**src/rtl/uart_setpoint_rx.sv**
```systemverilog
// Purpose: 8N1 UART receiver that decodes A5/XL/XH/YL/YH/CK packets into X/Y setpoints.
// Latency: 2-clk input sync; set_x/set_y/set_valid update the clk after the CK stop-bit sample.
// Backpressure: none; the serial line cannot be stalled, so all status outputs are 1-clk pulses.
module uart_setpoint_rx #(
    parameter int          CLKS_PER_BIT = 434,
    parameter int          TIMEOUT_BITS = 20,
    parameter logic [15:0] SET_X_INIT   = 16'd0,
    parameter logic [15:0] SET_Y_INIT   = 16'd0
) (
    input  logic        clk,
    input  logic        reset_n,
    input  logic        rx_in,
    output logic [15:0] set_x,
    output logic [15:0] set_y,
    output logic        set_valid,
    output logic        frame_err,
    output logic        csum_err
);

    localparam int BT_W   = $clog2(CLKS_PER_BIT);
    localparam int TO_MAX = TIMEOUT_BITS * CLKS_PER_BIT;
    localparam int TO_W   = $clog2(TO_MAX + 1);
    localparam logic [BT_W-1:0] BT_HALF = BT_W'(CLKS_PER_BIT / 2 - 1);
    localparam logic [BT_W-1:0] BT_LAST = BT_W'(CLKS_PER_BIT - 1);
    localparam logic [TO_W-1:0] TO_LAST = TO_W'(TO_MAX - 1);

    typedef enum logic [1:0] {B_IDLE, B_START, B_DATA, B_STOP} bstate_t;
    typedef enum logic [2:0] {P_SYNC, P_XL, P_XH, P_YL, P_YH, P_CK} pstate_t;

    logic            r_rx_meta, r_rx_s;
    bstate_t         r_bstate, w_bstate_nxt;
    logic [BT_W-1:0] r_btmr, w_btmr_nxt;
    logic [2:0]      r_bidx, w_bidx_nxt;
    logic [7:0]      r_bshift, w_bshift_nxt;
    logic            w_byte_rdy, w_frame_err;

    pstate_t         r_pstate, w_pstate_nxt;
    logic [TO_W-1:0] r_to_cnt, w_to_nxt;
    logic            w_timeout, w_load, w_csum_bad;
    logic [7:0]      r_xl, r_xh, r_yl, r_yh;
    logic [15:0]     r_set_x, r_set_y;
    logic            r_set_valid, r_frame_err, r_csum_err;

    assign set_x     = r_set_x;
    assign set_y     = r_set_y;
    assign set_valid = r_set_valid;
    assign frame_err = r_frame_err;
    assign csum_err  = r_csum_err;

    // Two-flop synchronizer; presets to idle-high so reset never looks like a start bit.
    always_ff @(posedge clk or negedge reset_n) begin
        if (!reset_n) begin
            r_rx_meta <= 1'b1;
            r_rx_s    <= 1'b1;
        end else begin
            r_rx_meta <= rx_in;
            r_rx_s    <= r_rx_meta;
        end
    end

    // Byte FSM state, bit timer, bit index and data register.
    always_ff @(posedge clk or negedge reset_n) begin
        if (!reset_n) begin
            r_bstate <= B_IDLE;
            r_btmr   <= '0;
            r_bidx   <= '0;
            r_bshift <= '0;
        end else begin
            r_bstate <= w_bstate_nxt;
            r_btmr   <= w_btmr_nxt;
            r_bidx   <= w_bidx_nxt;
            r_bshift <= w_bshift_nxt;
        end
    end

    // Byte FSM next state: start-bit qualification at mid-bit, then one sample per bit period.
    always_comb begin
        w_bstate_nxt = r_bstate;
        w_btmr_nxt   = r_btmr + 1'b1;
        w_bidx_nxt   = r_bidx;
        w_bshift_nxt = r_bshift;
        w_byte_rdy   = 1'b0;
        w_frame_err  = 1'b0;
        case (r_bstate)
            B_IDLE: begin
                w_btmr_nxt = '0;
                if (!r_rx_s) w_bstate_nxt = B_START;
            end
            B_START: begin
                if (r_btmr == BT_HALF) begin
                    w_btmr_nxt   = '0;
                    w_bidx_nxt   = '0;
                    w_bstate_nxt = r_rx_s ? B_IDLE : B_DATA;
                end
            end
            B_DATA: begin
                if (r_btmr == BT_LAST) begin
                    w_btmr_nxt           = '0;
                    w_bshift_nxt[r_bidx] = r_rx_s;
                    if (r_bidx == 3'd7) w_bstate_nxt = B_STOP;
                    else                w_bidx_nxt   = r_bidx + 3'd1;
                end
            end
            B_STOP: begin
                // Re-arm at mid stop bit so back-to-back bytes are never missed.
                if (r_btmr == BT_LAST) begin
                    w_btmr_nxt   = '0;
                    w_bstate_nxt = B_IDLE;
                    if (r_rx_s) w_byte_rdy  = 1'b1;
                    else        w_frame_err = 1'b1;
                end
            end
            default: w_bstate_nxt = B_IDLE;
        endcase
    end

    // Packet FSM state and inter-byte timeout counter.
    always_ff @(posedge clk or negedge reset_n) begin
        if (!reset_n) begin
            r_pstate <= P_SYNC;
            r_to_cnt <= '0;
        end else begin
            r_pstate <= w_pstate_nxt;
            r_to_cnt <= w_to_nxt;
        end
    end

    // Packet FSM next state: framing errors and timeouts both abandon the packet silently.
    always_comb begin
        w_pstate_nxt = r_pstate;
        w_to_nxt     = r_to_cnt;
        w_load       = 1'b0;
        w_csum_bad   = 1'b0;
        w_timeout    = (r_pstate != P_SYNC) && (r_bstate == B_IDLE) && (r_to_cnt == TO_LAST);
        if (r_pstate == P_SYNC || w_byte_rdy) w_to_nxt = '0;
        else if (r_bstate == B_IDLE)          w_to_nxt = r_to_cnt + 1'b1;
        if (w_frame_err) begin
            w_pstate_nxt = P_SYNC;
        end else if (w_timeout) begin
            w_pstate_nxt = P_SYNC;
            w_to_nxt     = '0;
        end else if (w_byte_rdy) begin
            case (r_pstate)
                P_SYNC: if (r_bshift == 8'hA5) w_pstate_nxt = P_XL;
                P_XL:   w_pstate_nxt = P_XH;
                P_XH:   w_pstate_nxt = P_YL;
                P_YL:   w_pstate_nxt = P_YH;
                P_YH:   w_pstate_nxt = P_CK;
                P_CK: begin
                    if (r_bshift == (r_xl ^ r_xh ^ r_yl ^ r_yh)) w_load     = 1'b1;
                    else                                         w_csum_bad = 1'b1;
                    w_pstate_nxt = P_SYNC;
                end
                default: w_pstate_nxt = P_SYNC;
            endcase
        end
    end

    // Shadow capture of payload bytes; setpoints load atomically only on a checksum match.
    always_ff @(posedge clk or negedge reset_n) begin
        if (!reset_n) begin
            r_xl        <= '0;
            r_xh        <= '0;
            r_yl        <= '0;
            r_yh        <= '0;
            r_set_x     <= SET_X_INIT;
            r_set_y     <= SET_Y_INIT;
            r_set_valid <= 1'b0;
            r_frame_err <= 1'b0;
            r_csum_err  <= 1'b0;
        end else begin
            if (w_byte_rdy && !w_timeout) begin
                case (r_pstate)
                    P_XL:    r_xl <= r_bshift;
                    P_XH:    r_xh <= r_bshift;
                    P_YL:    r_yl <= r_bshift;
                    P_YH:    r_yh <= r_bshift;
                    default: ;
                endcase
            end
            if (w_load) begin
                r_set_x <= {r_xh, r_xl};
                r_set_y <= {r_yh, r_yl};
            end
            r_set_valid <= w_load;
            r_frame_err <= w_frame_err;
            r_csum_err  <= w_csum_bad;
        end
    end

endmodule

```
**config.mk**
```make
export PLATFORM = ihp-sg13g2
export DESIGN_NAME = uart_setpoint_rx
export DESIGN_NICKNAME = d
export VERILOG_FILES = /design/src/rtl/uart_setpoint_rx.sv
export SDC_FILE = /design/constraint.sdc
export NUM_CORES = 1
export LEC_CHECK = 0
export BUFFER_PORTS_ARGS = -buffer_cell sg13g2_buf_2
export CORE_ASPECT_RATIO = 0.6
export CORE_MARGIN = 24
export CORE_UTILIZATION = 45
export DETAILED_ROUTE_END_ITERATION = 10
export PLACE_DENSITY = 0.74
export SLEW_MARGIN = 20
export SYNTH_ARGS = -nofsm -noshare
export SYNTH_HDL_FRONTEND = slang
export SYNTH_SLANG_ARGS = --single-unit
```
**constraint.sdc**
```tcl
create_clock -name clk -period 1.8 [get_ports clk]
set_input_delay 0 -clock clk [delete_from_list [all_inputs] [get_ports clk]]
set_output_delay 0 -clock clk [all_outputs]
set_load 0.01 [all_outputs]
```
-- Word-level counts from Yosys, hierarchy flattened
Cells that the tools add are included.
- flip-flop bits (word level): 108
- bits of input ports: 3
- logic and storage cells: 108
- $add $sub $neg: 3
- mux-type cells: 42
- $lt $le $gt $ge: 2
- eq/ne operators: 21
- reduce and logical (&&, ||, !) cells: 20
- bitwise operators: 3
- operators with widths (cell ; number):
    $mux 14 ; 4
    $pmux 9 s3 ; 1
    $xor 8x8->8 ; 3
    $mux 3 ; 7
    $mux 9 ; 2
    $mux 1 ; 17
    $pmux 3 s5 ; 1
    $add 14x1->14 const B ; 1
    $eq 14x14->1 const B ; 1
    $mux 2 ; 6
    $ne 2x2->1 const B ; 6
    $reduce_and 2->1 ; 6
    $add 9x1->9 const B ; 1
    $eq 3x3->1 const B ; 3
    $eq 9x8->1 const B ; 1
    $eq 9x9->1 const B ; 1
    $bwmux 8 ; 1
    $eq 8x8->1 ; 1
    $eq 8x8->1 const B ; 1
    $pmux 2 s4 ; 1
    $eq 3x2->1 const B ; 2
    $pmux 3 s2 ; 1
    $reduce_bool 3->1 ; 2
    $reduce_and 5->1 ; 1
    other kinds (16) ; 20

-- Depth between registers and ports, before layout
Gate-level depths: netlist of run 1.
- word-level depth: 9
- gate-level depth with buffers: 8
- gate-level depth less buffers: 6

-- Worst setup path before layout of run 1
No wires, ideal clock.
- path type: reg-to-reg
- start: register r_btmr[5]
- end: register r_set_x[0] (netlist: set_x[0])
- slack: 345 ps
- data arrival time: 1336 ps
- stages on the path, launching flop included: 9
- data required time: 1682 ps
- buffers on the path: 2
- cells stage by stage: dfrbpq_1 -> nor2b_2 -> and4_1 -> nand4_1 -> nor4_2 -> nand4_1 -> buf_4 -> buf_8 -> mux2_1
- longest elaborated chain between the ends: 6
- elaborated cells between the ends (all ways): 8
- those cells by class: eq/ne: 1; mux: 7
- RTL lines (element ; RTL line ; text):
    from (decl) ; 32 ; logic [BT_W-1:0] r_btmr, w_btmr_nxt;
    from (signal assigned) ; 70 ; r_btmr <= w_btmr_nxt;
    $eq 9x9->1 * ; 106 ; if (r_btmr == BT_LAST) begin
    $mux 1 ; 106 ;
    $mux 1 ; 84 ; case (r_bstate)
    $mux 1 ; 142 ; end else if (w_byte_rdy) begin
    $mux 1 ; 139 ; end else if (w_timeout) begin
    $mux 1 * ; 137 ; if (w_frame_err) begin
    to (signal assigned) ; 182 ; r_set_x <= {r_xh, r_xl};
    to (decl) ; 41 ; logic [15:0] r_set_x, r_set_y;
Mark *: on every way between the ends. The rest lies on a longest branch, timed or not.
A chain may end at the register's enable or synchronous reset.

-- Worst setup path in the final report of run 1
- start: register r_btmr[5]
- end: register r_set_y[9] (netlist: set_y[9])
- longest elaborated chain between the ends: 6
- elaborated cells between the ends (all ways): 8
- those cells by class: eq/ne: 1; mux: 7
- RTL lines (element ; RTL line ; text):
    $eq 9x9->1 * ; 106 ;
    $mux 1 ; 106 ;
    $mux 1 ; 84 ;
    $mux 1 ; 142 ;
    $mux 1 ; 139 ;
    $mux 1 * ; 137 ;
    to (signal assigned) ; 183 ; r_set_y <= {r_yh, r_yl};
    to (decl) ; 41 ;
Marks and branches as above.

==> results by group, run 1 <==
Run status
  – Run status: finished with violations
  – Failing checks: max-fanout violations

Clock network
  – H-tree Lvls: 4
  – Clk buf depth: 2
  – Root Buffer: buf_8
  – Worst skew pair latency: 0.30 ns
  – CTS Buf Count: 17
  – # clock sinks: between 100 and 150
  – CTS tree: built
  – Post-CTS Setup Bufs: 0
  – CTS clock-pin slew for the worst setup and hold paths: ~0.030 ns

Setup path
  – R2R Setup Slk: 0.12 ns
  – Kind of critical path: reg -> reg
  – Cell family with the largest share of critical-path delay: simple AND/OR/NAND/NOR gates
  – End point of the critical path: set_y[9]
  – Critical Path Source Type: flip-flop
  – Worst stage delay on the critical path: between 0.2 and 0.25 ns
  – CP Capture Type: flip-flop
  – Worst path most repeated cell: nand4_1
  – Worst EP required: 1.98 ns
  – Worst-path cell chain: nor2b_2 -> and4_1 -> nand4_1 -> nor4_2 -> nand4_1 -> buf_4 -> buf_1 -> mux2_1
  – Buffers and inverters on the worst path: 2
  – Stages on worst setup path: 8
  – Worst EP arrival: around 1.9 ns
  – FF-to-FF Start: r_btmr[5]
  – Crit. Startpoint: r_btmr[5]
  – Crit-path max FO: 8
  – Register-to-Register Path Depth: 8
  – Reg2Reg Capture Point: set_y[9]
  – CP max stage cell: dfrbpq_1

STA
  – Final Hold Vio Count: 0
  – Fmax: between 500 and 600 MHz
  – Max-fanout violation count: 1
  – Setup TNS: 0 ns
  – Worst-Margin Slew: 0.292 ns
  – RSZ-0062 raised after global routing: no
  – Worst slew margin: between 80% and 90%
  – Skew final: around 0.0065 ns
  – Final Max Slew Viols: 0
  – Tcrit/Tclk final: 93.2%
  – PnR worst setup slack: 0.122 ns
  – Final Setup Violations: 0
  – Minimum clock period: approximately 1.7 ns

Die
  – Die X: approximately 230 um
  – Die area: 36300 sq um
  – # IOs: 38
  – Die Ht: 157 um
  – Tap Cells: 0
  – Core Region: roughly 19000 sq um
  – Row cnt: 28
  – Initial Util: 46.6%

Detailed routing
  – DRT Pass-1 Iters: 4
  – Drt initial violations: ~110
  – ANT nets after route: 0
  – Routed wire length: about 14000 um
  – Via/cell ratio: between 6 and 7
  – Vias post-DR: 3049
  – Wire length per cell: 28.9 um
  – Post-route DRC: 0

Pwr
  – Power density over the cells: around 550 nW/um^2
  – Post-layout power: about 5.6 mW
  – Static Leak: about 630 nW
  – Maximum vdd drop: 16.8 mV

Synthesis
  – Proportion of synthesized area in mux cells: between 10% and 20%
  – Synth warn: 1
  – Number of synthesized register bits: 108
  – Xor and xnor area share after synthesis: 8.73%
  – Largest family of logic cells by synthesized area: multiplexers
  – Syn Nets: between 400 and 500
  – Mapped cell area: 8980 sq um
  – Syn avg cell area: roughly 22 sq um
  – Synthesized instance count: a little over 400
  – Post-synth cell types: 30
  – Post-synthesis compound-gate area fraction: 1.78%
  – Simple-Gate Fraction of Synth Area: between 10% and 20%
  – Register area share after synthesis: between 50% and 60%

Flow run
  – Maxcap violations: 0

Global route
  – Pin count of the biggest net entering global routing: 17
  – First-pass GRT wire length: about 22000 um
  – Initial antenna violation count: 0
  – GRT Util Overall: 5.44%
  – Vias in the first global route: around 3300
  – Grt ovf: 0

Place
  – Placer congestion estimate: about 0.47
  – Dpl hpwl: 10600 um
  – Area after DPL: about 9400 sq um
  – Place WS: around 0.12 ns
  – Buffers on Ports: 37

Final layout
  – Most common cell after layout, fill and taps aside: dfrbpq_1
  – Fillers: 1005
  – Design area: 10200 sq um
  – Final Util: between 50% and 60%
  – Nets: slightly below 500
  – Layout area overhead: 13.4%
  – Area of the multi-input gates: between 3000 and 4000 sq um
  – ANT cells: 0
  – Reg area: ~5300 sq um
  – Most frequent cells in the layout: dfrbpq_1, mux2_1, buf_2, xnor2_1, nor2_1
  – Share of layout cells above drive strength 1: between 10% and 20%

Min path
  – Worst hold path class: in -> reg
[cell type report]
| class | count | share of cell area (%) |
|---|---|---|
| flip-flops and latches | 108 | 51.9 |
| clock inverters | 4 | 0.214 |
| multi-input cells | 263 | 33.0 |
| inverters | 10 | 0.534 |
| repair buffers | 83 | 6.98 |
| clock buffers | 17 | 7.36 |
[Yosys cell counts, drive strengths merged]
cell type / n / area [sq um]
nand3b: 1 / 12.7
or2: 4 / 36.3
nand3: 14 / 127
mux2: 72 / 1310
buf: 29 / 278
xor2: 16 / 232
xnor2: 38 / 552
nor4: 7 / 87.1
and4: 4 / 58.1
dfrbpq: 108 / 5290
and2: 3 / 27.2
o21ai: 7 / 63.5
nand2: 18 / 131
inv: 10 / 54.4
nor2b: 6 / 61.7
nor3: 9 / 96.2
nand4: 11 / 120
nor2: 36 / 265
nand2b: 4 / 36.3
a21o: 4 / 50.8
a21oi: 5 / 45.4
and3: 2 / 25.4
or3: 2 / 25.4
[routing by layer]
layer   global-route usage, %  routed length (um)
Metal2                   12.4                6930
Metal3                   9.62                6950
Metal5                      0                   0
Metal4                      0                 161
[cell families after synthesis]
logic type / after synthesis
compound gates: 16
xor+xnor: 54
buf+inv: 39
flops: 108
mux: 72
simple gates: 121
[worst min-delay path by stage]
stage	start	end	slack (ns)	cells past startpoint
3_5_place_dp	rx_in	r_rx_meta	0.11	2
4_1_cts	rx_in	r_rx_meta	0.15	3
2_1_floorplan	rx_in	r_rx_meta	0.05	1
6_report	rx_in	r_rx_meta	0.16	3
3_3_place_gp	rx_in	r_rx_meta	0.11	2
5_1_grt	rx_in	r_rx_meta	0.15	3
[tightest hold or removal path, delay by kind of cell]
family | cells | cell delay, ns
buffers and inverters | 3 | 0.43
[flip-flops by register name, summed over array words and instances (netlist names), 3 cells and up]
register	count
r_yh	8
r_to_cnt	14
r_xl	8
set_y	16
r_pstate	3
r_yl	8
r_bshift	8
r_xh	8
r_btmr	9
set_x	16
r_bidx	3
[metrics by stage]
step / cells / hold WS (ns)
final: 485 / 0.165
after global routing: 485 / 0.148
after CTS: 485 / 0.149
after detailed placement: 462 / 0.112
after global placement: 462 / 0.115
after floorplan: 410 / 0.0508
[repair_timing]
| item | in CTS | in global routing |
|---|---|---|
| setup endpoints to repair | 0 | 5 |
| resized for setup | 0 | 1 |
| hold buffers | 2 | 0 |
| endpoints found under the hold margin | 3 | 0 |
[where the power goes]
part | total [mW] | internal [mW] | switching (mW)
Clock | 2.00 | 1.34 | 0.664
Combinational | 0.226 | 0.0850 | 0.141
Sequential | 3.40 | 3.34 | 0.0582
Total | 5.62 | 4.76 | 0.863
(Power assumes the default switching activity.)
==> inputs of run 2 (changes only) <==
--- a/config.mk
+++ b/config.mk
@@ -5,6 +5,7 @@
 export SDC_FILE = /design/constraint.sdc
 export NUM_CORES = 1
 export LEC_CHECK = 0
+export ABC_AREA = 1
 export BUFFER_PORTS_ARGS = -buffer_cell sg13g2_buf_2
 export CORE_ASPECT_RATIO = 0.6
 export CORE_MARGIN = 24
@@ -15,3 +16,4 @@
 export SYNTH_ARGS = -nofsm -noshare
 export SYNTH_HDL_FRONTEND = slang
 export SYNTH_SLANG_ARGS = --single-unit
+export TNS_END_PERCENT = 100
==> run 2 against run 1 <==
The run still ends with max-fanout violations unresolved. Hold slack gained 0.0088 ns. Clock skew fell by 0.0015 ns. Sequential share of layout area decreased by 0.36 points. Non-clock buffer count is 2 lower. Power decreased by 0.53%. Routed wire length up 10%. Largest cell class unchanged. Highest routed layer is now Metal5.
==> results by group, run 2 <==
Global route
  – First-pass GRT wire length: 24800 um
  – GRT Util Overall: under 10%
  – Vias in the first global route: between 3000 and 4000
  – Grt ovf: 0
  – Initial antenna violation count: 0
  – Pin count of the biggest net entering global routing: 17

Detailed routing
  – Routed wire length: 15500 um
  – Via/cell ratio: slightly below 6
  – Vias post-DR: between 3000 and 4000
  – DRT Pass-1 Iters: 4
  – Wire length per cell: 24.4 um
  – ANT nets after route: 0
  – Post-route DRC: 0
  – Drt initial violations: roughly 140

STA
  – Worst slew margin: 86.2%
  – Tcrit/Tclk final: 88.7%
  – Worst-Margin Slew: 0.345 ns
  – Final Hold Vio Count: 0
  – Final Setup Violations: 0
  – Minimum clock period: 1.60 ns
  – Final Max Slew Viols: 0
  – Fmax: around 630 MHz
  – Max-fanout violation count: 1
  – Setup TNS: 0 ns
  – Skew final: between 0.004 and 0.005 ns
  – RSZ-0062 raised after global routing: no

Setup path
  – CP max stage cell: nand4_1
  – Cell family with the largest share of critical-path delay: simple AND/OR/NAND/NOR gates
  – Worst EP required: ~2.0 ns
  – CP Capture Type: flip-flop
  – Worst-path cell chain: nor2_2 -> nand3_1 -> nor3_2 -> nand4_1 -> nor3_2 -> nand3_1 -> nand2_1 -> nor2b_2
  – Worst EP arrival: around 1.8 ns
  – Crit. Startpoint: r_bstate[1]
  – R2R Setup Slk: between 0.2 and 0.25 ns
  – Worst stage delay on the critical path: 0.26 ns
  – Buffers and inverters on the worst path: 0
  – Critical Path Source Type: flip-flop
  – Crit-path max FO: 7
  – FF-to-FF Start: r_bstate[1]
  – Kind of critical path: reg -> reg

Synthesis
  – Synthesized instance count: 547
  – Post-synth cell types: 24
  – Number of synthesized register bits: roughly 110
  – Register area share after synthesis: about three fifths
  – Ys flop type: dfrbpq_1
  – Ranking of synthesized cells by area: dfrbpq_1, o21ai_1, nand2_1, inv_1, xnor2_1
  – Most frequent cell after synthesis: dfrbpq_1
  – Syn Nets: 550
  – Top cells by count, synth: dfrbpq_1, nand2_1, inv_1
  – Top cell type's share of synthesized area: between 50% and 60%
  – Dominant cell type by area after synthesis: dfrbpq_1
  – Syn avg cell area: about 16 sq um
  – Mapped cell area: 8970 sq um
  – Synth warn: 1

Clock network
  – Cts hold-fix bufs: 2
  – Clk buf depth: 2
  – Root Buffer: buf_8
  – Post-CTS Resized: 0
  – # clock sinks: 108
  – Post-CTS Setup Bufs: 0
  – CTS Buf Count: 17
  – H-tree Lvls: 4
  – CTS tree: built
  – CTS clock-pin slew for the worst setup and hold paths: about 0.03 ns
  – Worst skew pair latency: about 0.3 ns

Pwr
  – Comb pwr share: 4.3%
  – Post-layout power: 5.59 mW
  – Internal: between 4 and 5 mW
  – Sw frac: about 16%
  – Static Leak: slightly above 600 nW
  – Reg power frac: about 60%
  – Switching power: 869 uW
  – Power density over the cells: 545 nW/um^2
  – Maximum vdd drop: roughly 13 mV
  – Clock share of power: between 30 and 40%

Final layout
  – Most frequent cells in the layout: dfrbpq_1, nand2_1, inv_1, o21ai_1, nor2_1
  – Share of layout cells above drive strength 1: under 10%
  – Fillers: ~1100
  – ANT cells: 0
  – Layout area overhead: 14.4%
  – Most common cell after layout, fill and taps aside: dfrbpq_1
  – Nets: approximately 640

Place
  – Dpl hpwl: 12100 um
  – Buffers on Ports: 37
  – Placer congestion estimate: slightly below 0.5

Die
  – Initial Util: 46.6%
  – Core Region: about 19000 sq um
  – # IOs: 38
  – Die X: 230 um
  – Row cnt: 28
  – Tap Cells: 0
  – Die Ht: 157 um
  – Die area: 36200 sq um

Flow run
  – Maxcap violations: 0

Min path
  – Min-Delay Startpoint: rx_in
  – Worst hold path class: in -> reg

Run status
  – Run status: finished with violations
  – Failing checks: max-fanout violations
run 2: cell count changes after synthesis, moves of 4 or more:
cell	change
xor2_1	-14
and4_1	-4
buf_1	-11
o21ai_1	+74
inv_1	+73
nor2_1	+13
nor3_1	+26
or2_1	-4
mux2_1	-72
xnor2_1	-7
nand3_1	-9
nand2_1	+82
run 2: kinds of logic (layout without fill, tap and decap cells):
group	count (synthesis)	in the layout	share of synthesized area (%)
xor gates and xnor gates	33	33	5.34
buffers and inverters	98	185	6.86
DFF	108	108	59.0
AOI/OAI and AO/OA	91	91	9.29
and+or+nand+nor	217	217	19.5
run 2: area by class of cell:
class                           instances  area [sq um]  share of cell area (%)
Timing Repair Buffer                   81           682                    6.65
Clock inverter                          4          21.8                   0.212
Multi-Input combinational cell        341          3060                    29.8
Inverter                               83           452                    4.40
Clock buffer                           17           749                    7.31
Sequential cell                       108          5290                    51.6
run 2: path summary, 6_finish.rpt:
| check | end | cells past startpoint |
|---|---|---|
| worst min register to register | r_rx_s | 0 |
| worst min-delay path | r_rx_meta | 3 |
| worst max-delay path | r_to_cnt[13] | 8 |
| max in group asynchronous | set_y[12] | 5 |
| worst max register to register | r_to_cnt[13] | 8 |
| min in group asynchronous | r_xh[4] | 2 |
run 2: layer usage:
layer	vias to the layer above	wire, um	global-route usage, %
Metal4	2	299	0
Metal5	-	4	0
Metal1	2000	-	-
Metal3	49	8120	11.2
Metal2	1717	7070	13.0
run 2: worst register-to-register path, stage by stage (launching register included):
cell      delay, ns
dfrbpq_1       0.23
nor2_2         0.15
nand3_1        0.18
nor3_2         0.18
nand4_1        0.26
nor3_2         0.19
nand3_1        0.13
nand2_1        0.06
nor2b_2        0.10
run 2: power by group through the flow:
stage               clock (mW)  sequential [mW]  combinational (mW)
floorplan                    0             3.37               0.185
global placement             0             3.38               0.226
detailed placement           0             3.38               0.234
CTS                       2.04             3.35               0.240
global route              2.12             3.35               0.279
finish                    2.00             3.35               0.242
run 2: metrics by stage:
stage	std cells	hold slack, ns	area, sq um	worst slack (ns)	utilization, %
after floorplan	547	0.0508	8970	0.470	-
after global placement	611	0.113	9450	0.286	49.1
after detailed placement	611	0.112	9450	0.214	49.1
after CTS	634	0.157	10300	0.221	53.3
after global routing	634	0.166	10300	0.0514	53.3
final	634	0.173	10300	0.203	53.3
